`src/rtl/shift_reg_stim_seq_pkg.sv`:
```
// Shared constants for the shift-register stimulus sequencer: MODO encodings,
// FSM states, test count and the LFSR tap mask / step helper.
// Latency: n/a (package). Backpressure: n/a.
package shift_reg_stim_seq_pkg;

  // DUT mode encodings
  localparam logic [1:0] MODO_LOAD  = 2'b00;
  localparam logic [1:0] MODO_LEFT  = 2'b01;
  localparam logic [1:0] MODO_RIGHT = 2'b10;
  localparam logic [1:0] MODO_HOLD  = 2'b11;

  typedef enum logic [1:0] {
    IDLE    = 2'd0,
    LOAD    = 2'd1,
    RUN     = 2'd2,
    DONE_ST = 2'd3
  } state_t;

  localparam logic [2:0] NUM_TESTS = 3'd5;

  // Fibonacci taps 8,6,5,4 expressed as bit positions 7,5,4,3
  localparam logic [7:0] LFSR_TAPS = 8'hB8;

  function automatic logic [7:0] lfsr_step(input logic [7:0] cur);
    return {cur[6:0], ^(cur & LFSR_TAPS)};
  endfunction

endpackage

```
`src/rtl/shift_reg_golden.sv`:
```
// 4-bit reference shift register with serial-out: load / left / right / hold.
// Latency: Q and S_OUT update on the rising edge that samples the controls.
// Backpressure: none; i_enb=0 freezes state regardless of i_modo.
// Ports: i_clk, i_rst (async active-high), i_enb, i_modo[1:0], i_s_in, i_d[3:0],
//        o_q[3:0], o_s_out.
module shift_reg_golden
  import shift_reg_stim_seq_pkg::*;
(
  input  logic       i_clk,
  input  logic       i_rst,
  input  logic       i_enb,
  input  logic [1:0] i_modo,
  input  logic       i_s_in,
  input  logic [3:0] i_d,
  output logic [3:0] o_q,
  output logic       o_s_out
);

  logic [3:0] r_q;
  logic       r_s_out;

  always_ff @(posedge i_clk or posedge i_rst) begin
    if (i_rst) begin
      r_q     <= 4'd0;
      r_s_out <= 1'b0;
    end else if (i_enb) begin
      case (i_modo)
        MODO_LOAD: begin
          r_q     <= i_d;
          r_s_out <= 1'b0;
        end
        MODO_LEFT: begin
          r_s_out <= r_q[3];
          r_q     <= {r_q[2:0], i_s_in};
        end
        MODO_RIGHT: begin
          r_s_out <= r_q[0];
          r_q     <= {i_s_in, r_q[3:1]};
        end
        default: ;
      endcase
    end
  end

  assign o_q     = r_q;
  assign o_s_out = r_s_out;

endmodule

```
`src/rtl/shift_reg_stim_seq.sv`:
```
// Stimulus sequencer: five fixed shift-register tests back to back, plus golden Q/S_OUT.
// Latency: all outputs registered; EXP_* reflect the stimulus consumed on the previous edge.
// Backpressure: none; START is only sampled in IDLE/DONE_ST, ignored mid-sequence.
// Ports: CLK, RESET (async active-high), START -> ENB, MODO[1:0], S_IN, D[3:0],
//        TEST_ID[2:0], EXP_Q[3:0], EXP_S_OUT, DONE.
// Build option: define LFSR_SIN_EN to drive S_IN from an 8-bit LFSR instead of CNT[0]^CNT[1].
module shift_reg_stim_seq
  import shift_reg_stim_seq_pkg::*;
#(
  parameter int         SHIFT_LEN = 8,
  parameter logic [3:0] SEED      = 4'b1011,
  parameter logic [7:0] LFSR_INIT = 8'hA5
) (
  input  logic       CLK,
  input  logic       RESET,
  input  logic       START,
  output logic       ENB,
  output logic [1:0] MODO,
  output logic       S_IN,
  output logic [3:0] D,
  output logic [2:0] TEST_ID,
  output logic [3:0] EXP_Q,
  output logic       EXP_S_OUT,
  output logic       DONE
);

  if (SHIFT_LEN < 2 || SHIFT_LEN > 255) begin : g_bad_len
    $error("shift_reg_stim_seq: SHIFT_LEN out of range 2..255");
  end
  if (LFSR_INIT == 8'h00) begin : g_bad_lfsr
    $error("shift_reg_stim_seq: LFSR_INIT must be nonzero");
  end

  localparam logic [7:0] LAST_CNT = 8'(SHIFT_LEN - 1);

  state_t     r_state, w_state_nxt;
  logic [7:0] r_cnt, w_cnt_nxt;
  logic [2:0] r_test_id, w_test_nxt;
  logic       r_enb, w_enb_nxt;
  logic [1:0] r_modo, w_modo_nxt;
  logic       r_s_in, w_s_in_nxt;
  logic [3:0] r_d, w_d_nxt;
  logic       r_done, w_done_nxt;
  logic       w_run_sin;

`ifdef LFSR_SIN_EN
  logic [7:0] r_lfsr, w_lfsr_nxt;

  // Reload on every LOAD so each test sees the same stream; step once per RUN cycle.
  always_comb begin
    w_lfsr_nxt = r_lfsr;
    if (w_state_nxt == LOAD) begin
      w_lfsr_nxt = LFSR_INIT;
    end else if (r_state == RUN) begin
      w_lfsr_nxt = lfsr_step(r_lfsr);
    end
  end

  always_ff @(posedge CLK or posedge RESET) begin
    if (RESET) r_lfsr <= LFSR_INIT;
    else       r_lfsr <= w_lfsr_nxt;
  end

  assign w_run_sin = w_lfsr_nxt[0];
`else
  assign w_run_sin = w_cnt_nxt[0] ^ w_cnt_nxt[1];
`endif

  always_ff @(posedge CLK or posedge RESET) begin
    if (RESET) begin
      r_state   <= IDLE;
      r_cnt     <= 8'd0;
      r_test_id <= 3'd0;
      r_enb     <= 1'b0;
      r_modo    <= MODO_HOLD;
      r_s_in    <= 1'b0;
      r_d       <= 4'd0;
      r_done    <= 1'b0;
    end else begin
      r_state   <= w_state_nxt;
      r_cnt     <= w_cnt_nxt;
      r_test_id <= w_test_nxt;
      r_enb     <= w_enb_nxt;
      r_modo    <= w_modo_nxt;
      r_s_in    <= w_s_in_nxt;
      r_d       <= w_d_nxt;
      r_done    <= w_done_nxt;
    end
  end

  always_comb begin
    w_state_nxt = r_state;
    w_cnt_nxt   = r_cnt;
    w_test_nxt  = r_test_id;
    case (r_state)
      IDLE, DONE_ST: begin
        if (START) begin
          w_state_nxt = LOAD;
          w_test_nxt  = 3'd1;
        end
      end
      LOAD: begin
        w_state_nxt = RUN;
        w_cnt_nxt   = 8'd0;
      end
      RUN: begin
        w_cnt_nxt = r_cnt + 8'd1;
        if (r_cnt == LAST_CNT) begin
          if (r_test_id < NUM_TESTS) begin
            w_state_nxt = LOAD;
            w_test_nxt  = r_test_id + 3'd1;
          end else begin
            w_state_nxt = DONE_ST;
            w_test_nxt  = 3'd0;
          end
        end
      end
      default: w_state_nxt = IDLE;
    endcase

    // Outputs are decoded from the next state so they are valid the cycle that state is entered.
    w_enb_nxt  = 1'b0;
    w_modo_nxt = MODO_HOLD;
    w_s_in_nxt = 1'b0;
    w_d_nxt    = 4'd0;
    w_done_nxt = 1'b0;
    case (w_state_nxt)
      LOAD: begin
        w_enb_nxt  = 1'b1;
        w_modo_nxt = MODO_LOAD;
        w_d_nxt    = SEED;
      end
      RUN: begin
        w_enb_nxt  = 1'b1;
        w_d_nxt    = SEED;
        w_s_in_nxt = w_run_sin;
        case (w_test_nxt)
          3'd1: w_modo_nxt = MODO_HOLD;
          3'd2: w_modo_nxt = MODO_LEFT;
          3'd3: w_modo_nxt = MODO_RIGHT;
          3'd4: w_modo_nxt = w_cnt_nxt[0] ? MODO_RIGHT : MODO_LEFT;
          default: begin
            w_modo_nxt = MODO_LEFT;
            w_enb_nxt  = ~w_cnt_nxt[0];
          end
        endcase
      end
      DONE_ST: w_done_nxt = 1'b1;
      default: ;
    endcase
  end

  // Golden register consumes the registered stimulus on the same edge a DUT would.
  shift_reg_golden u_golden (
    .i_clk   (CLK),
    .i_rst   (RESET),
    .i_enb   (r_enb),
    .i_modo  (r_modo),
    .i_s_in  (r_s_in),
    .i_d     (r_d),
    .o_q     (EXP_Q),
    .o_s_out (EXP_S_OUT)
  );

  assign ENB     = r_enb;
  assign MODO    = r_modo;
  assign S_IN    = r_s_in;
  assign D       = r_d;
  assign TEST_ID = r_test_id;
  assign DONE    = r_done;

endmodule

```
`config.mk`:
```
export PLATFORM = asap7
export DESIGN_NAME = shift_reg_stim_seq
export DESIGN_NICKNAME = d
export VERILOG_FILES = /design/src/rtl/shift_reg_stim_seq_pkg.sv /design/src/rtl/shift_reg_golden.sv /design/src/rtl/shift_reg_stim_seq.sv
export SDC_FILE = /design/constraint.sdc
export NUM_CORES = 1
export LEC_CHECK = 0
export ABC_CLOCK_PERIOD_IN_PS = 350
export BUFFER_PORTS_ARGS = -buffer_cell BUFx4_ASAP7_75t_R
export CORE_MARGIN = 2
export CORE_UTILIZATION = 50
export CORNER = TC
export DETAILED_ROUTE_END_ITERATION = 10
export GPL_TIMING_DRIVEN = 0
export PLACE_DENSITY = 0.72
export SLEW_MARGIN = 10
export SYNTH_ARGS = -nofsm -noshare
export SYNTH_HDL_FRONTEND = slang
export SYNTH_SLANG_ARGS = --single-unit
```
`constraint.sdc`:
```
# times in ps, capacitances in fF
create_clock -name CLK -period 350 [get_ports CLK]
set_input_delay 35 -clock CLK [delete_from_list [all_inputs] [get_ports CLK]]
set_output_delay 35 -clock CLK [all_outputs]
set_load 5 [all_outputs]
```
==> impl_metrics.csv <==
group,metric,value,unit
status,status,"finished clean",
logic_synthesis,synthCells,155,
finish,drive_above_1_share,27.6,%
clocking,cts_tree,"done",
power,p_leak,18.2,nW
finish,finalInstanceArea,25.4,um2
worst_setup_path,crit_chain,"NOR3x1 > AND5x2 > OA22x2 > AND3x4 > AND3x4 > OA21x2",
worst_setup_path,critPathKind,"reg -> reg",
finish,final.fill_count,236,
logic_synthesis,synth-async-reset-ratio,100,%
sta,relSlewSlack,36.1,%
sta,finalMaxSlewViolations,0,
logic_synthesis,synth-compound-area-share,22.6,%
min_path,min_to,"r_state[1]$_DFF_PP0_",
logic_synthesis,ys_seq_elements,24,
grt,grt_first_pass_wirelength,640,um
worst_setup_path,cp-end-kind,"flip-flop",
placement,placed_area,25.2,um2
grt,grt_max_degree,25,
finish,nNetsFinal,204,
logic_synthesis,syn_avg_cell_area,0.135,um2
placement,port_buffers,18,
clocking,clkSlewWorstSetupHoldPaths,40,ps
finish,antennaDiodeCount,0,
finish,multi_input_area,9.64,um2
logic_synthesis,synthSimpleGateAreaFrac,20.1,%
worst_setup_path,crit_top_cell,"AND3x4",
power,power.switching,198,uW
detailed_routing,drt_iter0_drc,37,
finish,mostFrequentLayoutCell,"INVx1",
finish,final-seq-area,9.10,um2
logic_synthesis,synth_fa_ha_area_share,0,%
clocking,cts_max_level,1,
finish,layout_common_cells,"INVx1 (32), DFFASRHQNx1 (24), TIEHIx1 (24), AO21x1 (20), BUFx4 (18)",
floorplan,coreArea,39.9,um2
logic_synthesis,synth_comb_area_leader,"compound AO/OA/AOI/OAI gates",
clocking,cts_setup_buffers,0,
power,clkPwrFrac,7.3,%
sta,fin_crit_sh,87.9,%
sta,rsz0062_at_grt,"false",
sta,worstMarginPinSlew,204,ps
min_path,min_from,"START",
sta,fmax,3250,MHz
detailed_routing,ant_nets,0,
logic_synthesis,synth_flop_cell,"DFFASRHQNx1",
floorplan,die_x,10.5,um
clocking,post_cts_resized,0,
power,p_per_area,17300,nW/um2
logic_synthesis,syn-cell-area,21.0,um2
floorplan,io_pins,20,
grt,grt_pass1_vias,1426,
worst_setup_path,path_max_fanout,6,
clocking,hold_buffers,0,
min_path,holdPathStages,3,
worst_setup_path,worstSetupStartpointType,"flip-flop",
min_path,hold_class,"in -> reg",
floorplan,start_util,52.6,%
clocking,cts_root_buf,"BUFx2",
run,maxCapViolations,0,
grt,grt_usage,4.38,%
logic_synthesis,yosys_warnings,1,
power,p_int,240,uW
power,seqPwrFrac,31.4,%
clocking,cts.sinks,24,
detailed_routing,via_count,1519,
clocking,clockBufferDepth,2,
floorplan,die_area,110,um2
power,p_comb_share,61.3,%
worst_setup_path,cpPeakStageDelay,88,ps
detailed_routing,viasPerCell,6.20,
worst_setup_path,rrSetupSlack,42,ps
clocking,numCtsBuffers,3,
sta,skew,6.17,ps
detailed_routing,drc_errors,0,
sta,finalHoldViolCount,0,
clocking,clk_latency,50,ps
logic_synthesis,ys_seq_area_share,43.3,%
floorplan,die-height,10.5,um
power,swShare,45.3,%
sta,setup-violations-final,0,
placement,gp_congestion,0.492,
detailed_routing,wl,389,um
worst_setup_path,crit_required,382,ps
finish,syn_to_final_growth,21.0,%
worst_setup_path,ff2ff_path_depth,6,
worst_setup_path,reg2reg_from,"r_cnt[0]$_DFF_PP0_",
sta,min_period,308,ps
worst_setup_path,crit_path_top_delay_cell,"DFFASRHQNx1",
logic_synthesis,yosysUniqueCellTypes,36,
floorplan,row_count,23,
grt,grt_overflow,0,
sta,tns,0,ps
power,ir_drop,5760,uV
worst_setup_path,r2r_end,"MODO[1]$_DFF_PP1_",
placement,dpl.hpwl,311,um
worst_setup_path,cp.arrival,340,ps
detailed_routing,routedWlPerCell,1.59,um
detailed_routing,drt_first_pass_iters,3,
logic_synthesis,synthXorXnorAreaFrac,3.13,%
[flip-flops by register name (all words and copies together) (netlist names), 2 cells and up]
signal / count
r_cnt: 8
u_golden.o_q: 4
TEST_ID: 3
MODO: 2
r_state: 2
[cell type report]
cell class,count,area share [%]
timing repair buffer,18,7.23
sequential,24,35.8
multi-input combinational,87,37.9
inverter,35,6.26
clock buffer,3,0.861
tie,25,4.31
buffer,7,2.30
tap,46,5.28
[power by group through the flow]
stage	clock, mW	combinational (mW)	sequential [mW]
global placement	0	0.266	0.139
global route	0.0350	0.282	0.140
finish	0.0320	0.269	0.138
floorplan	0	0.215	0.136
detailed placement	0	0.270	0.141
CTS	0.0327	0.270	0.138
[critical path, delay by kind of cell, from the launching register on]
kind	cells	cell delay (ps)
simple gates	4	148
compound gates	2	53
flops	1	88
[routing by layer]
metal | wire length (um) | global-route usage [%]
M7 | 0 | 0
M6 | 0 | 0
M5 | 6 | 0.975
M4 | 32 | 1.60
M3 | 209 | 9.60
M2 | 140 | 8.94
[cell usage after synthesis (all sizes together), types with 2 or more instances]
library cell,count,share of area [%]
OR2,2,0.83
AND4,2,1.0
XNOR2,4,3.1
INV,35,7.6
OA222,2,1.7
OA22,3,2.1
AND2,4,1.7
OA211,2,1.1
DFFASRHQN,24,43
OA21,3,1.5
NOR2,2,0.83
AO32,2,1.1
OR3,3,1.3
AOI22,3,2.1
AO22,2,1.3
AND3,11,5.7
NAND2,7,2.9
OR4,5,2.4
AO21,21,8.8
AOI21,2,1.1
OAI21,2,1.1
BUF,7,2.8
[cell families (layout without fill, tap and decap cells)]
group                  after synthesis  in the layout
AO/OA/AOI/OAI                       43             43
XOR/XNOR                             4              4
buffers and inverters               42             63
flip-flops                          24             24
other                                2             25
AND/OR/NAND/NOR                     40             40
[through the flow]
stage               std cells  power, mW  utilization [%]  hold WS, ps  setup slack [ps]
floorplan                 178      0.350                -         49.0              69.2
global placement          242      0.405             63.1         64.8              57.4
detailed placement        242      0.411             63.1         64.1              54.6
CTS                       245      0.441             63.6         13.3              44.1
global route              245      0.457             63.6         12.7              37.5
finish                    245      0.438             63.6         14.3              42.2
[worst max-delay path by stage]
| stage | end | slack [ps] | start | cells after the start |
|---|---|---|---|---|
| finish | MODO[1]$_DFF_PP1_ | 42 | r_cnt[0]$_DFF_PP0_ | 6 |
| global route | MODO[1]$_DFF_PP1_ | 38 | r_cnt[0]$_DFF_PP0_ | 6 |
| CTS | MODO[1]$_DFF_PP1_ | 44 | r_cnt[0]$_DFF_PP0_ | 6 |
| detailed placement | MODO[1]$_DFF_PP1_ | 55 | r_cnt[0]$_DFF_PP0_ | 6 |
| global placement | MODO[1]$_DFF_PP1_ | 57 | r_cnt[0]$_DFF_PP0_ | 6 |
| floorplan | MODO[0]$_DFF_PP1_ | 69 | r_cnt[2]$_DFFE_PP0P_ | 6 |
(Power assumes the default switching activity.)
